$ cat src/rtl/serializer_if.sv
// rtl/serializer_if.sv - handshake bundle between a word producer, the serializer and a chunk consumer
//
// Purpose : groups the parallel-input and chunk-output handshakes of the serializer.
// Signals : input_data/input_valid/input_ready   - parallel word handshake
//           output_data/output_valid/output_ready - chunk handshake
//           output_last                           - final chunk of the current word
// Modports: slave  - the serializer's view
//           master - the surrounding logic's view (drives words, consumes chunks)
interface serializer_if #(
  parameter int WIDTH = 8,
  parameter int SHIFT = 1
);
  logic [WIDTH-1:0] input_data;
  logic             input_valid;
  logic             input_ready;
  logic [SHIFT-1:0] output_data;
  logic             output_valid;
  logic             output_ready;
  logic             output_last;

  modport slave (
    input  input_data, input_valid, output_ready,
    output input_ready, output_data, output_valid, output_last
  );

  modport master (
    output input_data, input_valid, output_ready,
    input  input_ready, output_data, output_valid, output_last
  );
endinterface

$ cat src/rtl/serializer.sv
// rtl/serializer.sv - parallel word to SHIFT-bit chunk serializer, least significant chunk first
//
// Purpose : loads a WIDTH-bit word and emits it as WIDTH/SHIFT chunks, marking the
//           final chunk with output_last; accepts the next word on the last-chunk
//           handshake so consecutive words stream without a bubble.
// Ports   : clock - rising-edge clock
//           reset - asynchronous active-high reset
//           bus   - serializer_if.slave (input and output handshakes)
// Params  : WIDTH (word bits), SHIFT (chunk bits, divides WIDTH),
//           PAD_VALUE (bit shifted into vacated MSBs)
module serializer #(
  parameter int         WIDTH     = 8,
  parameter int         SHIFT     = 1,
  parameter logic [0:0] PAD_VALUE = 1'b0
) (
  input  logic       clock,
  input  logic       reset,
  serializer_if.slave bus
);

  localparam int CHUNKS = WIDTH / SHIFT;
  localparam int CW     = (CHUNKS > 1) ? $clog2(CHUNKS) : 1;
  localparam logic [CW-1:0] LAST_CNT = CW'(CHUNKS - 1);

  typedef enum logic {
    IDLE = 1'b0,
    BUSY = 1'b1
  } state_t;

  state_t           state_q, state_d;
  logic [WIDTH-1:0] sh_q, sh_d;
  logic [CW-1:0]    cnt_q, cnt_d;
  logic [WIDTH-1:0] shifted;

  // With one chunk per word there is nothing left to shift in; the register
  // is simply refilled with pad bits.
  generate
    if (SHIFT == WIDTH) begin : g_full
      assign shifted = {WIDTH{PAD_VALUE[0]}};
    end else begin : g_part
      assign shifted = {{SHIFT{PAD_VALUE[0]}}, sh_q[WIDTH-1:SHIFT]};
    end
  endgenerate

  assign bus.output_data = sh_q[SHIFT-1:0];

  always_comb begin
    state_d          = state_q;
    sh_d             = sh_q;
    cnt_d            = cnt_q;
    bus.input_ready  = 1'b1;
    bus.output_valid = 1'b0;
    bus.output_last  = 1'b0;

    case (state_q)
      IDLE: begin
        if (bus.input_valid) begin
          sh_d    = bus.input_data;
          cnt_d   = '0;
          state_d = BUSY;
        end
      end

      BUSY: begin
        bus.output_valid = 1'b1;
        bus.output_last  = (cnt_q == LAST_CNT);
        // A new word is taken only as the last chunk leaves, so ready is a
        // combinational function of the consumer's ready (valid never is).
        bus.input_ready  = (cnt_q == LAST_CNT) && bus.output_ready;
        if (bus.output_ready) begin
          if (cnt_q == LAST_CNT) begin
            if (bus.input_valid) begin
              sh_d  = bus.input_data;
              cnt_d = '0;
            end else begin
              state_d = IDLE;
            end
          end else begin
            sh_d  = shifted;
            cnt_d = cnt_q + CW'(1);
          end
        end
      end

      default: state_d = IDLE;
    endcase
  end

  always_ff @(posedge clock or posedge reset) begin
    if (reset) begin
      state_q <= IDLE;
      sh_q    <= {WIDTH{PAD_VALUE[0]}};
      cnt_q   <= '0;
    end else begin
      state_q <= state_d;
      sh_q    <= sh_d;
      cnt_q   <= cnt_d;
    end
  end

endmodule

$ cat src/flat_wrapper.sv
// flat-port wrapper written by rule: the top's interface ports become plain ports
module serializer_flat 
#(
  parameter int         WIDTH     = 8,
  parameter int         SHIFT     = 1,
  parameter logic [0:0] PAD_VALUE = 1'b0
)
  (clock, reset, bus_input_data, bus_input_valid, bus_output_ready, bus_input_ready, bus_output_data, bus_output_valid, bus_output_last);
  serializer_if #(.WIDTH(WIDTH), .SHIFT(SHIFT)) bus_i ();
  input  logic clock;
  input  logic reset;
  input wire logic [$bits(bus_i.input_data)-1:0] bus_input_data;
  input wire logic [$bits(bus_i.input_valid)-1:0] bus_input_valid;
  input wire logic [$bits(bus_i.output_ready)-1:0] bus_output_ready;
  output wire logic [$bits(bus_i.input_ready)-1:0] bus_input_ready;
  output wire logic [$bits(bus_i.output_data)-1:0] bus_output_data;
  output wire logic [$bits(bus_i.output_valid)-1:0] bus_output_valid;
  output wire logic [$bits(bus_i.output_last)-1:0] bus_output_last;
  assign bus_i.input_data = bus_input_data;
  assign bus_i.input_valid = bus_input_valid;
  assign bus_i.output_ready = bus_output_ready;
  assign bus_input_ready = bus_i.input_ready;
  assign bus_output_data = bus_i.output_data;
  assign bus_output_valid = bus_i.output_valid;
  assign bus_output_last = bus_i.output_last;
  serializer #(.WIDTH(WIDTH), .SHIFT(SHIFT), .PAD_VALUE(PAD_VALUE)) u_core (.clock(clock), .reset(reset), .bus(bus_i));
endmodule
$ cat config.mk
export PLATFORM = asap7
export DESIGN_NAME = serializer_flat
export DESIGN_NICKNAME = d
export VERILOG_FILES = /design/src/rtl/serializer_if.sv /design/src/rtl/serializer.sv /design/src/flat_wrapper.sv
export SDC_FILE = /design/constraint.sdc
export NUM_CORES = 1
export LEC_CHECK = 0
export BUFFER_PORTS_ARGS = -buffer_cell BUFx2_ASAP7_75t_R
export CORE_UTILIZATION = 55
export CORNER = BC
export CTS_CLUSTER_SIZE = 25
export DETAILED_ROUTE_END_ITERATION = 7
export PLACE_DENSITY = 0.84
export SETUP_SLACK_MARGIN = 30.0
export SKIP_LAST_GASP = 1
export SLEW_MARGIN = 0
export SYNTH_ARGS = -nofsm -noshare
export SYNTH_HDL_FRONTEND = slang
export SYNTH_SLANG_ARGS = --single-unit
$ cat constraint.sdc
# times in ps, capacitances in fF
create_clock -name clock -period 265 [get_ports clock]
set_clock_uncertainty 20 [all_clocks]
set_input_delay 0 -clock clock [delete_from_list [all_inputs] [get_ports clock]]
set_output_delay 0 -clock clock [all_outputs]
set_load 5 [all_outputs]
==> impl_metrics.ini, run 1 <==
[worst_setup_path]
slowest_stage = DFFASRHQNx1
crit_path_end_kind = flop
worstPathRequired_ps = 273
r2r_slack_ps = 67
critPathLaunchType = flop
crit_type = reg2reg
crit_path_max_fanout = 9
crit_chain = OR4x1 > OA211x2 > OA222x2 > BUFx2
max_stage_delay_ps = 62
arrival_ps = 206

[sta]
hold_ws_ps = 1.79
tns_ps = 0
fmaxAchievable_mhz = 5040
worst_pin_slew_ps = 48.5
rsz0062_at_grt = no
slew_violations = 0
fin_crit_ps = 198
fin_ws_ps = 66.5
min_period_over_period_pct = 74.9
slew-limit-headroom_pct = 84.8
setup-violations-final = 0
hold_viol_final = 0

[floorplanning]
rows = 14
boundaryPins = 16
die_area_um2 = 37.2
initial_core_util_pct = 60.5
die_x_um = 6.10
dieHeight_um = 6.10
core_um2 = 15.3

[route]
drc = 0
drt_iter0_drc = 23
via_per_inst = 6.32
via_count = 967
antenna_left = 0
wire_per_inst_um = 1.71
wirelength_um = 262
drtPass1Iterations = 4

[synth]
synth_flop_cell = DFFASRHQNx1
ys_warn_count = 1
synth_area_leaders = DFFASRHQNx1 49%, OA222x2 13%, INVx1 7.1%, NAND2x1 3.8%, BUFx6f 3.1%
yosysTopAreaCell = DFFASRHQNx1
ys_top_cells_by_count = 15 x INVx1, 12 x DFFASRHQNx1, 7 x OA222x2
ys_seq_elements = 12
synth_top_area_share_pct = 49.1
synth_seq_area_share_pct = 49.1
synth_cell_types = 21
synth.most_common_cell = INVx1
synthArstFlopShare_pct = 100
avgSynthCellArea_um2 = 0.152
synth_area_um2 = 9.26
synthCells = 61

[global_route]
grt_pass1_wl_um = 415
grt_max_degree = 13
first_global_vias = 882
grt_overflow = 0
grtUsageTotal_pct = 9.49

[finish]
area_delta_synth_final_pct = 55.3
regArea_um2 = 4.55
drive_above_1_share_pct = 55.2
final_nets = 138
fillers = 44
multiInputGateArea_um2 = 3.59
antennaDiodeCount = 0

[power_and_ir_drop]
cellPowerDensity_mw_per_mm2 = 27600
leakage_nw = 6.80
peakVddDrop_mv = 8.10

[clock_tree]
htree_levels = 1
tritoncts = done
cts_resized = 0
insertion_delay_ps = 31
numCtsBuffers = 3
clk_pin_slew_ps = 17
clkSinkCount = 12
cts_max_path_buffers = 2
ctsRootBufferMaster = BUFx2

[run_status]
status = complete, no violations

[hold_path]
hold_class = in2reg

[placed_design]
dpl.hpwl_um = 124
dpl_worst_slack_ps = 86.6
gp_congestion = 0.480
port_buffers = 15

[run]
maxCapViolCount = 0
## critical path, delay by kind of cell, from the launching register on
family / cells / cell delay [ps]
AOI/OAI and AO/OA: 2 / 68
DFF: 1 / 62
and+or+nand+nor: 1 / 30
buffers and inverters: 1 / 14
## repair_timing
action	4_1_cts	5_1_grt
setup buffers	0	0
hold buffers	37	0
endpoints found under the hold margin	24	0
## report_power, final
group / internal, W / leakage [nW] / switching (W) / total, W
registers: 0.000111 / 1.47 / 0.0000275 / 0.000139
clock network: 0.0000321 / 0.283 / 0.0000244 / 0.0000565
logic: 0.000105 / 5.05 / 0.0000966 / 0.000201
## cell type report
type	count	area share, %
repair buffers	52	26.4
clock buffers	4	2.74
well taps	28	5.68
inverters	16	4.97
flip-flops and latches	12	31.6
tie cells	12	3.65
multi-input cells	29	24.9
## per-layer routing
layer  track usage (%)  routed length (um)  vias up
M7                   0                   0        -
M5                3.16                  11        0
M2                19.0                  81      516
M6                   0                   0        0
M3                20.0                 133      102
M4                4.13                  36       20
M1                   -                   -      329
## cells by family after synthesis
family / count (synthesis) / share of synthesized area (%)
other: 1 / 0.472
flip-flops: 12 / 49.1
AND/OR/NAND/NOR: 13 / 13.2
buffers and inverters: 19 / 11.7
AO/OA/AOI/OAI: 16 / 25.5
## cells in the final DEF (no fill, tap or decap), drive strengths merged
master,instances
AO211,1
NOR2,2
OR4,1
AO32,1
OR3,3
OA222,7
AO33,1
BUF,56
OAI22,1
DFFASRHQN,12
AND2,1
NOR3,1
OA211,1
AO21,3
INV,16
OAI21,1
TIEHI,12
NAND2,4
OR2,1
## registers in the layout, summed over array words and instances, names as in the netlist
name	cells
u_core.sh_q	8
u_core.state_q	1
u_core.cnt_q	3
## through the flow
stage	total power, W	area [um^2]	instances	util, %
finish	0.000396	14.4	153	93.9
global route	0.000405	14.4	153	93.9
floorplan	0.000278	9.74	72	-
global placement	0.000289	11.3	112	73.7
detailed placement	0.000291	11.3	112	73.7
CTS	0.000383	14.4	153	93.9
## path summary, 6_finish.rpt
path / from / to / cells after the start
setup reg to reg: u_core.cnt_q[0] / u_core.sh_q[1] / 4
hold reg to reg: u_core.cnt_q[0] / u_core.cnt_q[0] / 1
hold / removal: bus_input_data[0] / u_core.sh_q[0] / 5
setup / recovery: u_core.cnt_q[0] / u_core.sh_q[1] / 4
min in group asynchronous: reset / u_core.sh_q[5] / 6
max in group asynchronous: reset / u_core.cnt_q[1] / 6
No activity file was read; power rests on OpenSTA's default activity.
==> run 2, diff against run 1 <==
--- a/config.mk
+++ b/config.mk
@@ -6,11 +6,11 @@
 export NUM_CORES = 1
 export LEC_CHECK = 0
 export BUFFER_PORTS_ARGS = -buffer_cell BUFx2_ASAP7_75t_R
-export CORE_UTILIZATION = 55
+export CORE_UTILIZATION = 47
 export CORNER = BC
 export CTS_CLUSTER_SIZE = 25
 export DETAILED_ROUTE_END_ITERATION = 7
-export PLACE_DENSITY = 0.84
+export PLACE_DENSITY = 0.77
 export SETUP_SLACK_MARGIN = 30.0
 export SKIP_LAST_GASP = 1
 export SLEW_MARGIN = 0
==> constraint.sdc (replaced) <==
# times in ps, capacitances in fF
create_clock -name clock -period 175 [get_ports clock]
set_clock_uncertainty 20 [all_clocks]
set_input_delay 0 -clock clock [delete_from_list [all_inputs] [get_ports clock]]
set_output_delay 0 -clock clock [all_outputs]
set_load 5 [all_outputs]
==> run 2 against run 1 <==
  * The run now ends with negative setup slack unresolved
  * Routed wire length rose by 9.9%
  * Sequential cell count did not move
  * Critical path depth rose by 1
  * First-iteration DRC count rose by 78%
  * Worst setup slack got worse by 69 ps
  * Die area rose by 11%
  * Final cell count rose by 14%
  * Design area rose by 16%
==> impl_metrics.ini, run 2 (same netlist as run 1, synthesis figures left out) <==
[finish]
area_delta_synth_final_pct = 80.6
final_cell_mix = 52 x BUFx2, 15 x INVx1, 12 x DFFASRHQNx1, 12 x TIEHIx1, 11 x BUFx3
drive_above_1_share_pct = 61.3
regMostFlops = u_core.sh_q
finalNonFillerCells = 174
largest_reg_flops = 8
final_nets = 155
antennaDiodeCount = 0
final_common_cell = BUFx2
top_regs = u_core.sh_q (8), u_core.cnt_q (3), u_core.state_q (1)

[floorplanning]
initial_core_util_pct = 49.0
dieHeight_um = 6.44
die_x_um = 6.44
rows = 16
core_um2 = 18.9
die_area_um2 = 41.4
boundaryPins = 16

[worst_setup_path]
crit_path_end_kind = primary output
critPathLaunchType = flop
worstPathRequired_ps = 155
crit_path_max_fanout = 3
crit_type = reg2out
arrival_ps = 157

[run_status]
status = finished with violations
violations = negative setup slack

[route]
drt_iter0_drc = 41
wire_per_inst_um = 1.66
via_per_inst = 5.83
drtPass1Iterations = 4
antenna_left = 0
drc = 0
wirelength_um = 288
via_count = 1015

[sta]
min_period_over_period_pct = 101
fmaxAchievable_mhz = 5640
slew_violations = 0
fin_ws_ps = -2.42
fin_crit_ps = 177
hold_viol_final = 0
rsz0062_at_grt = yes
slew-limit-headroom_pct = 87.1
setup-violations-final = 7
worst_pin_slew_ps = 41.2

[power_and_ir_drop]
leakage_nw = 8.95
cellPowerDensity_mw_per_mm2 = 42100
peakVddDrop_mv = 15.9

[global_route]
gr-usage-m2_pct = 16.9
first_global_vias = 1022
grtUsageTotal_pct = 8.84
use_m4_pct = 3.54
grt_max_degree = 13
grt_busiest_layer = M3
grt_pass1_wl_um = 461
use_m3_pct = 18.8
grt_overflow = 0

[run]
maxCapViolCount = 0

[clock_tree]
htree_levels = 1
clkSinkCount = 12
tritoncts = done
numCtsBuffers = 3
cts_max_path_buffers = 2
clk_pin_slew_ps = 17
ctsRootBufferMaster = BUFx2
insertion_delay_ps = 31

[placed_design]
place_inst = 123
dpl.hpwl_um = 131
gp_congestion = 0.497
dpl_worst_slack_ps = 7.15
port_buffers = 15

[hold_path]
hold_class = in2reg
[run 2: cell types whose count changed in the layout (fill, tap and decap cells not counted)]
cell,previous run,this run
BUFx3,0,11
AND2x2,1,0
BUFx6f,0,8
AND2x4,0,1
BUFx2,55,52
NOR3x2,0,1
NOR3x1,1,0
INVx2,1,0
INVx3,0,1
OA211x2,1,2
[run 2: worst paths after layout]
kind,start,to,slack [ps],depth (start not counted)
max,u_core.cnt_q[2],bus_input_ready,-2,5
min,bus_input_data[3],u_core.sh_q[3],0.7,5
max reg2reg,u_core.cnt_q[2],u_core.sh_q[5],-2,4
min reg2reg,u_core.sh_q[7],u_core.sh_q[7],22,1
max in group asynchronous,reset,u_core.sh_q[4],120,6
min in group asynchronous,reset,u_core.cnt_q[2],3,6
[run 2: power breakdown]
group | switching (W) | internal [W]
clock network | 0.0000368 | 0.0000486
registers | 0.0000251 | 0.000168
logic | 0.000187 | 0.000238
total | 0.000249 | 0.000455
[run 2: layer usage]
layer / vias to the layer above / routed length (um)
M1: 365 / -
M2: 524 / 85
M3: 109 / 146
M4: 17 / 42
M5: 0 / 13
M6: 0 / 0
M7: - / 0
[run 2: area by class of cell]
type | instances | area (um^2)
Fill cell | 56 | 2.17
Tap cell | 32 | 0.933
Tie cell | 12 | 0.525
Timing Repair Buffer | 68 | 5.70
Sequential cell | 12 | 4.55
Multi-Input combinational cell | 30 | 3.89
Inverter | 16 | 0.729
Clock buffer | 4 | 0.394
[run 2: worst max-delay path: stages (launching register included)]
cell,delay (ps)
DFFASRHQNx1,47
BUFx6f,16
NOR3x2,12
BUFx6f,16
AO21x1,16
BUFx3,18
[run 2: per-stage QoR]
stage	power (W)	area [um^2]	util [%]	TNS [ps]	hold slack (ps)
2_1_floorplan	0.000423	9.75	-	0	-19.9
3_3_place_gp	0.000486	12.1	64.3	0	-6.72
3_5_place_dp	0.000488	12.1	64.3	0	-6.36
4_1_cts	0.000674	16.5	87.3	-0.510	0.779
5_1_grt	0.000722	16.7	88.5	-29.5	0.605
6_report	0.000704	16.7	88.5	-6.32	0.659
[run 2: what timing repair did]
action,CTS,global route
hold endpoints to repair,24,1
gates cloned,1,0
setup endpoints to repair,15,15
pin swaps,9,1
setup buffers,8,1
resized for setup,14,1
hold buffers,36,1
==> run 3, diff against run 2 <==
==> constraint.sdc (replaced) <==
# times in ps, capacitances in fF
create_clock -name clock -period 150 [get_ports clock]
set_clock_uncertainty 20 [all_clocks]
set_input_delay 0 -clock clock [delete_from_list [all_inputs] [get_ports clock]]
set_output_delay 0 -clock clock [all_outputs]
set_load 5 [all_outputs]
==> run 3 against run 2 <==
  * The flow still finishes with violations (negative setup slack)
  * First-iteration DRC count fell by 68%
  * Non-clock buffer count down 2
  * Register-to-register slack got worse by 23 ps
  * Hold slack barely moved
  * Power rose by 17%
  * Utilization decreased by 0.85 points
  * Die area did not move
  * Final cell count shrank 1.1%
  * Clock-buffer cell count did not move
  * Largest cell class unchanged
  * Critical endpoint unchanged
==> impl_metrics.ini, run 3 (same netlist as run 1, synthesis figures left out) <==
[route]
drt_iter0_drc = 13
drtPass1Iterations = 2
via_count = 993
wire_per_inst_um = 1.65
wirelength_um = 283
drc = 0
antenna_left = 0
via_per_inst = 5.77

[finish]
finalNonFillerCells = 172
final_cell_mix = 50 x BUFx2, 14 x INVx1, 13 x BUFx3
final_nets = 153
final_cell_area_um2 = 16.6
fillers = 72
final_common_cell = BUFx2
regArea_um2 = 4.55
regMostFlops = u_core.sh_q
top_regs = u_core.sh_q (8), u_core.cnt_q (3), u_core.state_q (1)
largest_reg_flops = 8
final_util_pct = 87.7
multiInputGateArea_um2 = 3.97
area_delta_synth_final_pct = 78.9
drive_above_1_share_pct = 62.9
antennaDiodeCount = 0

[sta]
slew_violations = 0
fin_ws_ps = -31.0
slew-limit-headroom_pct = 86.6
setup-violations-final = 15
hold_viol_final = 0
fmaxAchievable_mhz = 5530
fin_crit_ps = 181
tns_ps = -314
worst_pin_slew_ps = 43.0
min_period_over_period_pct = 121
rsz0062_at_grt = yes

[global_route]
grt_overflow = 0
first_global_vias = 932
grt_pass1_wl_um = 454
grt_max_degree = 13
grtUsageTotal_pct = 8.92

[hold_path]
hold_path_startpoint = bus_input_data[4]
hold_path_end = u_core.sh_q[4]
hold_class = in2reg
holdPathStages = 5

[floorplanning]
dieHeight_um = 6.44
initial_core_util_pct = 49.0
die_area_um2 = 41.4
rows = 16
boundaryPins = 16
core_um2 = 18.9
die_x_um = 6.44

[clock_tree]
clk_pin_slew_ps = 18
cts_max_path_buffers = 2
insertion_delay_ps = 31
clkSinkCount = 12
ctsRootBufferMaster = BUFx2
numCtsBuffers = 3
htree_levels = 1
tritoncts = done

[power_and_ir_drop]
cellPowerDensity_mw_per_mm2 = 49500
leakage_nw = 8.75
peakVddDrop_mv = 18.3

[placed_design]
dpl.hpwl_um = 133
port_buffers = 15
dpl_cell_area_um2 = 12.3
gp_congestion = 0.489
place_inst = 125

[worst_setup_path]
arrival_ps = 161
r2r_slack_ps = -25
reg2reg_to = u_core.sh_q[0]
critPathLaunchType = flop
crit_path_end_kind = primary output
crit_path_max_fanout = 3
worstPathRequired_ps = 130
crit_type = reg2out
worstRegToRegCells = 3
r2r_start = u_core.cnt_q[1]

[run]
maxCapViolCount = 0

[run_status]
violations = negative setup slack
status = finished with violations
run 3: power by group:
group	total, W	internal [W]	switching (W)
clock network	0.000101	0.0000567	0.0000439
logic	0.000493	0.000271	0.000222
registers	0.000226	0.000196	0.0000302
run 3: timing repair:
action                                  CTS  global route
cloned                                    1             0
gates resized for setup                  15             4
endpoints found under the setup margin   16            16
pin swaps                                 9             4
endpoints found under the hold margin    24             1
hold buffers                             35             1
setup buffers                             5             1
run 3: area by class of cell:
class	instances	share of cell area, %
multi-input cells	30	23.9
repair buffers	66	32.8
well taps	32	5.63
inverters	16	4.58
flip-flops and latches	12	27.5
tie cells	12	3.17
clock buffers	4	2.38
run 3: metal layers:
metal,vias to the layer above,track usage (%),wire [um]
M3,102,19.5,145
M7,-,0,0
M4,14,3.23,34
M6,0,0,0
M2,516,17.5,90
M5,0,3.11,13
M1,361,-,-
run 3: how the worst max path moves through the flow:
| stage | start | end | slack (ps) | cells after the start |
|---|---|---|---|---|
| CTS | u_core.cnt_q[0] | bus_input_ready | -29 | 5 |
| floorplan | u_core.state_q | u_core.sh_q[0] | -24 | 4 |
| global placement | u_core.cnt_q[1] | u_core.sh_q[5] | -17 | 3 |
| detailed placement | u_core.cnt_q[1] | u_core.sh_q[5] | -18 | 3 |
| global route | u_core.cnt_q[0] | bus_input_ready | -34 | 5 |
| finish | u_core.cnt_q[0] | bus_input_ready | -31 | 5 |
run 3: critical path, cell delays in order (launching register included):
cell and delay, ps:
DFFASRHQNx1 46, BUFx3 19, NOR3x2 13, BUFx6f 16, AO21x1 17, BUFx3 18
run 3: per-stage QoR:
| stage | total power, W | setup WS, ps | hold slack (ps) |
|---|---|---|---|
| after global routing | 0.000838 | -33.5 | 0.390 |
| after floorplan | 0.000493 | -24.1 | -19.9 |
| final | 0.000820 | -31.0 | 0.613 |
| after detailed placement | 0.000576 | -18.4 | -6.71 |
| after global placement | 0.000572 | -17.2 | -6.79 |
| after CTS | 0.000767 | -29.0 | 0.578 |
